<file path="config.mk">
export PLATFORM = ihp-sg13g2
export DESIGN_NAME = dev_bridge
export DESIGN_NICKNAME = d
export VERILOG_FILES = /design/src/rtl/dev_bridge_pkg.sv /design/src/rtl/dev_bridge_irq_capture.sv /design/src/rtl/dev_bridge.sv
export SDC_FILE = /design/constraint.sdc
export NUM_CORES = 1
export LEC_CHECK = 0
export BUFFER_PORTS_ARGS = -buffer_cell sg13g2_buf_2
export CORE_AREA = 20 20 133 136
export DETAILED_ROUTE_END_ITERATION = 8
export DIE_AREA = 0 0 153 156
export PLACE_DENSITY = 0.95
export SETUP_SLACK_MARGIN = 0.05
export SLEW_MARGIN = 30
export SYNTH_ARGS = -nofsm -noshare
export SYNTH_HDL_FRONTEND = slang
export SYNTH_SLANG_ARGS = --single-unit
</file>
<file path="constraint.sdc">
create_clock -name clk -period 1.77 [get_ports clk]
set_input_delay 0.177 -clock clk [delete_from_list [all_inputs] [get_ports clk]]
set_output_delay 0.177 -clock clk [all_outputs]
set_load 0.01 [all_outputs]
</file>
<file path="src/rtl/dev_bridge_pkg.sv">
// dev_bridge_pkg
//   Shared constants for the CPU-to-device bridge: address map region bounds,
//   device slot geometry, bridge register offsets, interrupt vector width, the
//   decode region type and two small address helpers.
//   No ports (package).
package dev_bridge_pkg;

    // Address map regions (inclusive bounds)
    localparam logic [31:0] DM_LO       = 32'h0000_0000;
    localparam logic [31:0] DM_HI       = 32'h0000_2fff;
    localparam logic [31:0] IM_LO       = 32'h0000_3000;
    localparam logic [31:0] IM_HI       = 32'h0000_6fff;
    localparam logic [31:0] BREG_LO     = 32'h0000_7f80;
    localparam logic [31:0] BREG_HI     = 32'h0000_7f8f;

    // Device slot geometry: slots are 16 bytes apart, 3 words decoded each
    localparam logic [31:0] SLOT_STRIDE = 32'd16;
    localparam logic [31:0] SLOT_SPAN   = 32'd12;

    // Bridge register byte offsets within BREG_LO..BREG_HI
    localparam logic [3:0]  OFF_PEND    = 4'h0;
    localparam logic [3:0]  OFF_CLR     = 4'h4;
    localparam logic [3:0]  OFF_MASK    = 4'h8;
    localparam logic [3:0]  OFF_ERR     = 4'hc;

    // CPU interrupt vector width
    localparam int          HW_INT_W    = 6;

    typedef enum logic [2:0] {
        RGN_NONE,
        RGN_DM,
        RGN_IM,
        RGN_DEV,
        RGN_BREG
    } region_e;

    function automatic logic in_range(input logic [31:0] addr,
                                      input logic [31:0] lo,
                                      input logic [31:0] hi);
        return (addr >= lo) && (addr <= hi);
    endfunction

    function automatic logic [31:0] slot_base(input logic [31:0] base,
                                              input int unsigned n);
        return base + SLOT_STRIDE * 32'(n);
    endfunction

endpackage

</file>
<file path="src/rtl/dev_bridge_irq_capture.sv">
// irq_capture
//   Pending-bit logic for one device interrupt line.
//   EDGE = 1: a 0->1 transition of irq_in sets pend one cycle later; pend then
//             holds until clr, and a same-cycle set beats clr.
//   EDGE = 0: pend is irq_in delayed by one cycle; clr is ignored.
// Ports:
//   clk     in  clock
//   reset   in  synchronous, active-high
//   irq_in  in  device interrupt line
//   clr     in  write-1-to-clear pulse for this slot
//   pend    out registered pending bit
module irq_capture #(
    parameter bit EDGE = 1'b0
) (
    input  logic clk,
    input  logic reset,
    input  logic irq_in,
    input  logic clr,
    output logic pend
);

    logic prev_q, prev_d;
    logic pend_q, pend_d;

    always_comb begin
        prev_d = irq_in;
        if (EDGE) begin
            pend_d = (irq_in & ~prev_q) | (pend_q & ~clr);
        end else begin
            pend_d = irq_in;
        end
    end

    always_ff @(posedge clk) begin
        if (reset) begin
            prev_q <= 1'b0;
            pend_q <= 1'b0;
        end else begin
            prev_q <= prev_d;
            pend_q <= pend_d;
        end
    end

    assign pend = pend_q;

endmodule

</file>
<file path="src/rtl/dev_bridge.sv">
// dev_bridge
//   Address decoder / bridge between a simple CPU port and data memory (DM),
//   instruction memory (IM), NUM_DEV timer-class device slots and a small
//   block of bridge registers (PEND, CLR, MASK, ERR_ADDR). Also builds the
//   registered CPU interrupt vector hw_int.
//
//   Bus: single-cycle, never stalls. A cycle with pr_rd_en high is a read, a
//   cycle with nonzero pr_byteen is a write; read data for the address
//   presented in cycle t is on pr_rdata in cycle t+1 (0 if unmapped or no read).
//
//   Optional feature macro: DEV_BRIDGE_ERR_EN -- unmapped accesses pulse
//   bus_err for one cycle and latch the address into ERR_ADDR. Undefined:
//   bus_err is 0 and ERR_ADDR reads 0.
//
// Ports:
//   clk, reset              single clock, synchronous active-high reset
//   pr_addr/pr_byteen/pr_rd_en/pr_wdata   CPU request
//   pr_rdata                registered CPU read data
//   im_rdata, dm_rdata      memory read data
//   dm_byteen               byte enables forwarded to DM (DM region only)
//   dev_rdata               NUM_DEV x 32 device read data, slot n at [32n+:32]
//   dev_we                  one-hot per-slot write strobe
//   dev_wdata               write data to devices
//   irq_in                  device interrupt lines
//   ext_int                 external level interrupt
//   hw_int                  {zeros, ext_q, PEND & MASK}
//   bus_err                 unmapped-access pulse
module dev_bridge
    import dev_bridge_pkg::*;
#(
    parameter int                 NUM_DEV  = 2,
    parameter logic [31:0]        DEV_BASE = 32'h0000_7f00,
    parameter logic [NUM_DEV-1:0] IRQ_EDGE = '0
) (
    input  logic                    clk,
    input  logic                    reset,
    input  logic [31:0]             pr_addr,
    input  logic [3:0]              pr_byteen,
    input  logic                    pr_rd_en,
    input  logic [31:0]             pr_wdata,
    output logic [31:0]             pr_rdata,
    input  logic [31:0]             im_rdata,
    input  logic [31:0]             dm_rdata,
    output logic [3:0]              dm_byteen,
    input  logic [NUM_DEV*32-1:0]   dev_rdata,
    output logic [NUM_DEV-1:0]      dev_we,
    output logic [31:0]             dev_wdata,
    input  logic [NUM_DEV-1:0]      irq_in,
    input  logic                    ext_int,
    output logic [HW_INT_W-1:0]     hw_int,
    output logic                    bus_err
);

    // ------------------------------------------------------------------
    // Decode
    // ------------------------------------------------------------------
    region_e             region;
    logic [NUM_DEV-1:0]  slot_hit;
    logic                is_wr;
    logic [3:0]          breg_off;

    always_comb begin
        slot_hit = '0;
        for (int unsigned n = 0; n < NUM_DEV; n++) begin
            if (in_range(pr_addr, slot_base(DEV_BASE, n),
                         slot_base(DEV_BASE, n) + SLOT_SPAN - 32'd1)) begin
                slot_hit[n] = 1'b1;
            end
        end

        if (in_range(pr_addr, DM_LO, DM_HI)) begin
            region = RGN_DM;
        end else if (in_range(pr_addr, IM_LO, IM_HI)) begin
            region = RGN_IM;
        end else if (in_range(pr_addr, BREG_LO, BREG_HI)) begin
            region = RGN_BREG;
        end else if (|slot_hit) begin
            region = RGN_DEV;
        end else begin
            region = RGN_NONE;
        end

        is_wr    = |pr_byteen;
        breg_off = pr_addr[3:0] & 4'hc;
    end

    assign dm_byteen = (region == RGN_DM) ? pr_byteen : 4'h0;
    assign dev_we    = (region == RGN_DEV && is_wr) ? slot_hit : '0;
    assign dev_wdata = pr_wdata;

    // ------------------------------------------------------------------
    // Bridge registers and interrupt capture
    // ------------------------------------------------------------------
    logic [NUM_DEV-1:0]  mask_q, mask_d;
    logic [NUM_DEV-1:0]  clr_vec;
    logic [NUM_DEV-1:0]  pend_vec;
    logic                ext_q, ext_d;
    logic [HW_INT_W-1:0] hw_int_q, hw_int_d;
    logic [31:0]         err_word;

    always_comb begin
        mask_d  = mask_q;
        clr_vec = '0;
        if (region == RGN_BREG && is_wr) begin
            // Any nonzero byte enable writes the whole word.
            if (breg_off == OFF_MASK) begin
                mask_d = pr_wdata[NUM_DEV-1:0];
            end
            if (breg_off == OFF_CLR) begin
                clr_vec = pr_wdata[NUM_DEV-1:0];
            end
        end
    end

    for (genvar g = 0; g < NUM_DEV; g++) begin : g_irq
        irq_capture #(
            .EDGE (IRQ_EDGE[g])
        ) u_cap (
            .clk    (clk),
            .reset  (reset),
            .irq_in (irq_in[g]),
            .clr    (clr_vec[g]),
            .pend   (pend_vec[g])
        );
    end

    // hw_int is built only from flops so irq_in has no combinational path out.
    always_comb begin
        ext_d                 = ext_int;
        hw_int_d              = '0;
        hw_int_d[NUM_DEV-1:0] = pend_vec & mask_q;
        hw_int_d[NUM_DEV]     = ext_q;
    end

    // ------------------------------------------------------------------
    // Read path
    // ------------------------------------------------------------------
    logic [31:0] rdata_q, rdata_d;
    logic [31:0] dev_word;
    logic [31:0] pend_word;
    logic [31:0] mask_word;
    logic [31:0] breg_word;

    always_comb begin
        dev_word = '0;
        for (int n = 0; n < NUM_DEV; n++) begin
            if (slot_hit[n]) begin
                dev_word = dev_rdata[32*n +: 32];
            end
        end

        // PEND reads the flop value, i.e. before any same-cycle update.
        pend_word              = '0;
        pend_word[NUM_DEV-1:0] = pend_vec;
        mask_word              = '0;
        mask_word[NUM_DEV-1:0] = mask_q;

        case (breg_off)
            OFF_PEND: breg_word = pend_word;
            OFF_MASK: breg_word = mask_word;
            OFF_ERR:  breg_word = err_word;
            default:  breg_word = '0;
        endcase

        rdata_d = '0;
        if (pr_rd_en) begin
            case (region)
                RGN_DM:   rdata_d = dm_rdata;
                RGN_IM:   rdata_d = im_rdata;
                RGN_DEV:  rdata_d = dev_word;
                RGN_BREG: rdata_d = breg_word;
                default:  rdata_d = '0;
            endcase
        end
    end

    always_ff @(posedge clk) begin
        if (reset) begin
            rdata_q  <= '0;
            mask_q   <= '1;
            ext_q    <= 1'b0;
            hw_int_q <= '0;
        end else begin
            rdata_q  <= rdata_d;
            mask_q   <= mask_d;
            ext_q    <= ext_d;
            hw_int_q <= hw_int_d;
        end
    end

    assign pr_rdata = rdata_q;
    assign hw_int   = hw_int_q;

    // ------------------------------------------------------------------
    // Unmapped-access reporting
    // ------------------------------------------------------------------
`ifdef DEV_BRIDGE_ERR_EN
    logic        err_hit;
    logic        bus_err_q, bus_err_d;
    logic [31:0] err_addr_q, err_addr_d;

    always_comb begin
        err_hit    = (region == RGN_NONE) && (pr_rd_en || is_wr);
        bus_err_d  = err_hit;
        // Most recent error overwrites the captured address.
        err_addr_d = err_hit ? pr_addr : err_addr_q;
    end

    always_ff @(posedge clk) begin
        if (reset) begin
            bus_err_q  <= 1'b0;
            err_addr_q <= '0;
        end else begin
            bus_err_q  <= bus_err_d;
            err_addr_q <= err_addr_d;
        end
    end

    assign bus_err  = bus_err_q;
    assign err_word = err_addr_q;
`else
    assign bus_err  = 1'b0;
    assign err_word = '0;
`endif

endmodule

</file>
==> impl_metrics.yaml, run 1 <==
critical_path:
  r2r_cells: 4
  cp_slowest_stage_delay_ns: 0.24
  end_kind: "primary output"
  crit_slowest_cell: "nand4_1"
  cpLargestDelayFamily: "simple AND/OR/NAND/NOR gates"
  r2r-end: "pr_rdata[0]"
  cpMostUsedCell: "buf_2"
  crit_chain: "buf_2, and4_1, nand4_1, nor4_2, nand3_1, nor2_1, buf_2"
  arrival_ns: 1.18
  r2r-start: "mask_q[0]"
  crit_cells: 7
  cp.buffers_inverters: 2
  path_max_fanout: 4
  r2r_slack_ns: 1.05
  cp_data_required_time_ns: 1.59
  crit_path_start_kind: "primary input"
  critPathKind: "in2out"
grt:
  grt_pass1_vias: 3548
  grt_overflow: 0
  grt_usage_pct: 9.93
  grt_first_pass_wirelength_um: 26200
  grt_start_max_net_pins: 9
  antenna_found_initial: 0
timing:
  rsz0062_at_grt: "no"
  max_freq_mhz: 739
  worst_slew_pin_slew_ns: 0.259
  hold_viol_final: 0
  period_share_pct: 76.5
  final_max_slew_viol_count: 0
  fin_tns_setup_ns: 0
  period_minus_slack_ns: 1.35
  relSlewSlack_pct: 89.7
  finalClockSkew_ns: 0.00197
  fanout_violations: 0
  setup_viol_count_final: 0
power_and_ir_drop:
  p_leak_nw: 328
  power_density_mw_per_mm2: 252
  combPwrFrac_pct: 19.6
  peakVddDrop_uv: 3310
  p_clk_share_pct: 19.3
  p_int_w: 0.00161
  switching_share_pct: 19.4
  seqPwrFrac_pct: 61.1
  switchingPower_w: 0.000387
clock_tree:
  cts_setup_buffers: 0
  clk_latency_ns: 0.22
  clk_pin_slew_worst_paths_ns: 0.04
  cts_tree: "built"
  cts_resized: 0
  numCtsBuffers: 9
  clock_path_buffers: 2
  htree_num_levels: 3
  cts_sinks: 40
  root_buffer: "buf_4"
  cts_hold_buf: 0
logic_synthesis:
  ys.flop_type: "dfrbpq_1"
  synthesis.area_mm2: 0.00576
  synth_top_area_share_pct: 34.0
  synth_seq_area_share_pct: 34.0
  synth.top_cells.by_count: "buf_1 (61), dfrbpq_1 (40), mux2_1 (38)"
  synth_cell_types: 29
  yosysTopAreaCell: "dfrbpq_1"
  ys_seq_elements: 40
  yosysMostFrequentCell: "buf_1"
  synth_area_per_cell_um2: 14.9
  synthCells: 386
  yosys-top-cells-area: "dfrbpq_1 (34%), mux2_1 (12%), buf_1 (7.7%)"
  ys_warn_count: 1
flow_run:
  cap_violations: 0
placement:
  routabilityCongestion: 0.596
  io_buffers: 212
  dp_hpwl_um: 15800
  dp_cells: 618
  placed_area_mm2: 0.00781
die:
  pin_count: 279
  dieArea_mm2: 0.0239
  num_rows: 29
  initial_utilization_pct: 46.6
  die_w_um: 153
  fp.dieH_um: 156
  core_area_mm2: 0.0124
  taps: 0
cells_and_area:
  final_cell_area_mm2: 0.00794
  fin_cells: 627
  nets: 831
  drive_gt1_share_pct: 46.7
  num_antenna_cells: 0
  syn_to_final_growth_pct: 37.9
min_path:
  hold_start: "irq_in[1]"
  hold_end: "g_irq[1].u_cap.pend"
  holdPathStages: 2
  hold_class: "in2reg"
detailed_routing:
  via_per_inst: 5.58
  route.vias.total: 3498
  wirelength_metal2_um: 9690
  drt_iter0_drc: 233
  wl_metal3_um: 7580
  drc: 0
  wl_metal4_um: 821
  wl_um: 18100
  firstDrtPassIters: 4
  routedWlPerCell_um: 28.9
  drtAntennaViolNets: 0
outcome:
  status: "finished, final reports clean"
registers in the layout (all words and copies together), names as in the netlist:
name              flops
pr_rdata             32
ext_q                 1
hw_int                3
mask_q                2
g_irq.u_cap.pend      2
kinds of logic (layout without fill, tap and decap cells):
| group | Yosys count | in the layout | synth area share, % |
|---|---|---|---|
| buf+inv | 72 | 271 | 10.2 |
| mux | 38 | 38 | 12.0 |
| flops | 40 | 40 | 34.0 |
| other cells | 2 | 44 | 0.252 |
| simple gates | 137 | 137 | 25.4 |
| compound gates | 97 | 97 | 18.2 |
metrics by stage:
stage	total power, W	util, %	worst slack [ns]	hold slack [ns]
after global placement	0.00160	63.1	0.274	0.251
final	0.00200	64.2	0.416	0.105
after detailed placement	0.00162	63.1	0.190	0.253
after floorplan	0.00146	-	0.514	0.230
after CTS	0.00200	64.2	0.419	0.0951
after global routing	0.00207	64.2	0.314	0.0818
cell type report:
class	instances	area, um^2
Sequential cell	40	1960
Multi-Input combinational cell	272	3200
Inverter	3	16.3
Fill cell	646	4430
Timing Repair Buffer	259	2310
Clock buffer	9	131
Tie cell	44	319
worst max-delay path by stage:
stage	endpoint	startpoint
after global routing	dev_we[0]	pr_addr[21]
after global placement	pr_rdata[7]	pr_addr[8]
after floorplan	dev_we[0]	pr_addr[8]
after detailed placement	pr_rdata[10]	pr_addr[8]
after CTS	dev_we[1]	pr_addr[8]
final	dev_we[0]	pr_addr[8]
per-layer routing:
| metal | global-route usage, % | vias to the layer above | part of all wire, % |
|---|---|---|---|
| Metal2 | 25.9 | 1535 | 54 |
| Metal1 | - | 1799 | - |
| Metal3 | 14.8 | 162 | 42 |
| Metal4 | 0.643 | 2 | 4.5 |
| Metal5 | 0 | - | 0.0055 |
power groups by stage:
stage          clock network [W]  logic [W]  registers (W)
2_1_floorplan                  0   0.000225        0.00124
3_3_place_gp                   0   0.000367        0.00123
3_5_place_dp                   0   0.000384        0.00124
4_1_cts                 0.000398   0.000386        0.00122
5_1_grt                 0.000430   0.000425        0.00122
6_report                0.000385   0.000391        0.00122
layout by cell type (no fill, tap or decap), types with 6 or more instances in the layout:
cell	n
buf_2	217
dfrbpq_1	40
tiehi	40
buf_1	39
mux2_1	38
a21oi_1	33
o21ai_1	32
and3_1	32
nand3_1	31
a21oi_2	30
nor2_2	30
buf_4	10
and2_1	6
nand2_1	6
(Power assumes the default switching activity.)
==> run 2: changes to the inputs <==
--- a/config.mk
+++ b/config.mk
@@ -5,11 +5,12 @@
 export SDC_FILE = /design/constraint.sdc
 export NUM_CORES = 1
 export LEC_CHECK = 0
+export ABC_AREA = 1
 export BUFFER_PORTS_ARGS = -buffer_cell sg13g2_buf_2
-export CORE_AREA = 20 20 133 136
+export CORE_AREA = 20 20 134 137
 export DETAILED_ROUTE_END_ITERATION = 8
-export DIE_AREA = 0 0 153 156
-export PLACE_DENSITY = 0.95
+export DIE_AREA = 0 0 154 157
+export PLACE_DENSITY = 0.91
 export SETUP_SLACK_MARGIN = 0.05
 export SLEW_MARGIN = 30
 export SYNTH_ARGS = -nofsm -noshare
==> constraint.sdc (replaced) <==
create_clock -name clk -period 1.41 [get_ports clk]
set_input_delay 0.141 -clock clk [delete_from_list [all_inputs] [get_ports clk]]
set_output_delay 0.141 -clock clk [all_outputs]
set_load 0.01 [all_outputs]
==> run 2 against run 1 <==
Effect of this change: critical path depth grew 4; power grew 14%; clock power grew 27%; register-to-register slack lost 0.37 ns; die area grew 1.3%; utilization shrank 6.5 points; sequential share of layout area grew 1.7 points; wire length shrank 4.7%; flip-flop and latch count is the same; final cell count grew 5.3%.
==> impl_metrics.yaml, run 2 <==
power_and_ir_drop:
  switchingPower_w: 0.000357
  p_int_w: 0.00192
  switching_share_pct: 15.7
  combPwrFrac_pct: 11.4
  power.total_w: 0.00228
  p_leak_nw: 380
  seqPwrFrac_pct: 67.2
  p_clk_share_pct: 21.4
  peakVddDrop_uv: 8760
  power_density_mw_per_mm2: 307
clock_tree:
  cts_hold_buf: 0
  clock_path_buffers: 2
  cts_sinks: 40
  clk_pin_slew_worst_paths_ns: 0.05
  numCtsBuffers: 9
  root_buffer: "buf_4"
  htree_num_levels: 3
  cts_resized: 0
  cts_tree: "built"
  cts_setup_buffers: 0
  clk_latency_ns: 0.23
timing:
  max_freq_mhz: 820
  worst_slew_pin_slew_ns: 0.298
  period_minus_slack_ns: 1.22
  finalHoldWorstSlack_ns: 0.0474
  rsz0062_at_grt: "no"
  relSlewSlack_pct: 88.1
  finalClockSkew_ns: 0.00310
  hold_viol_final: 0
  setup_viol_count_final: 0
  fanout_violations: 0
  period_share_pct: 86.5
  final_max_slew_viol_count: 0
  fin_tns_setup_ns: 0
grt:
  grt_pass1_vias: 3434
  grt_usage_pct: 9.55
  antenna_found_initial: 0
  grt_first_pass_wirelength_um: 25200
  grt_overflow: 0
  grt_start_max_net_pins: 9
detailed_routing:
  drt_iter0_drc: 199
  drtAntennaViolNets: 0
  via_per_inst: 5.24
  wl_um: 17300
  firstDrtPassIters: 4
  routedWlPerCell_um: 26.1
  route.vias.total: 3458
  drc: 0
cells_and_area:
  syn_to_final_growth_pct: 43.8
  mostFrequentLayoutCells: "buf_2 (227), nand3_1 (135), nor2b_1 (72)"
  post-route-util_pct: 57.7
  fillers: 759
  final_common_cell: "buf_2"
  largest_register_ff_count: 32
  num_antenna_cells: 0
  nets: 864
  drive_gt1_share_pct: 37.9
  fin_cells: 660
logic_synthesis:
  synth_area_per_cell_um2: 12.5
  ys_seq_elements: 40
  synth_comb_area_leader: "simple AND/OR/NAND/NOR gates"
  yosys.area_share.simple_pct: 49.9
  yosysMostFrequentCell: "nand3_1"
  synth_top_area_share_pct: 37.9
  synthesis.area_mm2: 0.00517
  ys_warn_count: 1
  synth_compound_area_share_pct: 0.702
  synthXorXnorAreaFrac_pct: 0
  synth_seq_area_share_pct: 37.9
  synth.top_cells.by_count: "nand3_1 (135), nor2b_1 (73), buf_1 (54)"
  yosys-top-cells-area: "dfrbpq_1 (38%), nand3_1 (24%), nor2b_1 (13%)"
  ys.flop_type: "dfrbpq_1"
  yosysTopAreaCell: "dfrbpq_1"
  muxShareOfSynthArea_pct: 0
  synth_cell_types: 22
  synthCells: 413
placement:
  io_buffers: 212
  dp_hpwl_um: 15100
  dp_cells: 651
  routabilityCongestion: 0.595
critical_path:
  path_max_fanout: 8
  r2r_cells: 6
  crit_path_start_kind: "primary input"
  end_kind: "primary output"
  critPathKind: "in2out"
  arrival_ns: 1.08
  cp_data_required_time_ns: 1.27
die:
  dieArea_mm2: 0.0242
  initial_utilization_pct: 40.1
  pin_count: 279
  core_area_mm2: 0.0129
  num_rows: 30
  fp.dieH_um: 157
  taps: 0
  die_w_um: 154
flow_run:
  cap_violations: 0
min_path:
  hold_class: "in2reg"
  holdPathStages: 2
outcome:
  status: "finished, final reports clean"
==> run 2: power by group through the flow <==
stage | Combinational [W] | Clock (W) | Sequential [W]
final | 0.000260 | 0.000488 | 0.00153
after global routing | 0.000281 | 0.000561 | 0.00153
after CTS | 0.000255 | 0.000507 | 0.00153
after detailed placement | 0.000254 | 0 | 0.00155
after global placement | 0.000245 | 0 | 0.00155
after floorplan | 0.0000998 | 0 | 0.00155
==> run 2: final timing paths <==
kind	endpoint	from	slack (ns)
min	g_irq[1].u_cap.pend	reset	0.05
max	dev_we[0]	pr_addr[24]	0.19
max reg2reg	pr_rdata[1]	g_irq[1].u_cap.pend	0.68
min reg2reg	hw_int[2]	ext_q	0.27
==> run 2: cell type report <==
class / count / area [um^2] / area share (%)
timing repair buffer: 260 / 2350 / 31.6
sequential: 40 / 1960 / 26.3
tie: 44 / 319 / 4.29
inverter: 10 / 54.4 / 0.732
multi-input combinational: 297 / 2620 / 35.3
clock buffer: 9 / 131 / 1.76
==> run 2: stage by stage <==
step,setup WS [ns],instance area (um^2)
final,0.190,7440
after global routing,0.0619,7440
after CTS,0.0785,7420
after detailed placement,0.00965,7290
after global placement,0.0765,7290
after floorplan,0.331,5480
==> run 2: layer usage <==
layer | track usage, % | wire [um] | vias up
Metal3 | 12.2 | 6350 | 130
Metal4 | 1.11 | 895 | 0
Metal5 | 0 | 0 | -
Metal1 | - | - | 1817
Metal2 | 27.1 | 10000 | 1511
==> run 2: kinds of logic (layout without fill, tap and decap cells) <==
group,after synthesis,after routing
simple gates,293,293
compound gates,4,4
buf+inv,74,279
other cells,2,44
flops,40,40
==> run 2: critical path, stage by stage <==
cell and delay [ns]:
buf_2 0.07, nor2_1 0.06, nand2_1 0.07, nor2_2 0.07
nand2_2 0.09, nor2_2 0.11, buf_4 0.15, buf_2 0.11
nand2_1 0.06, nor2_1 0.06, buf_2 0.09
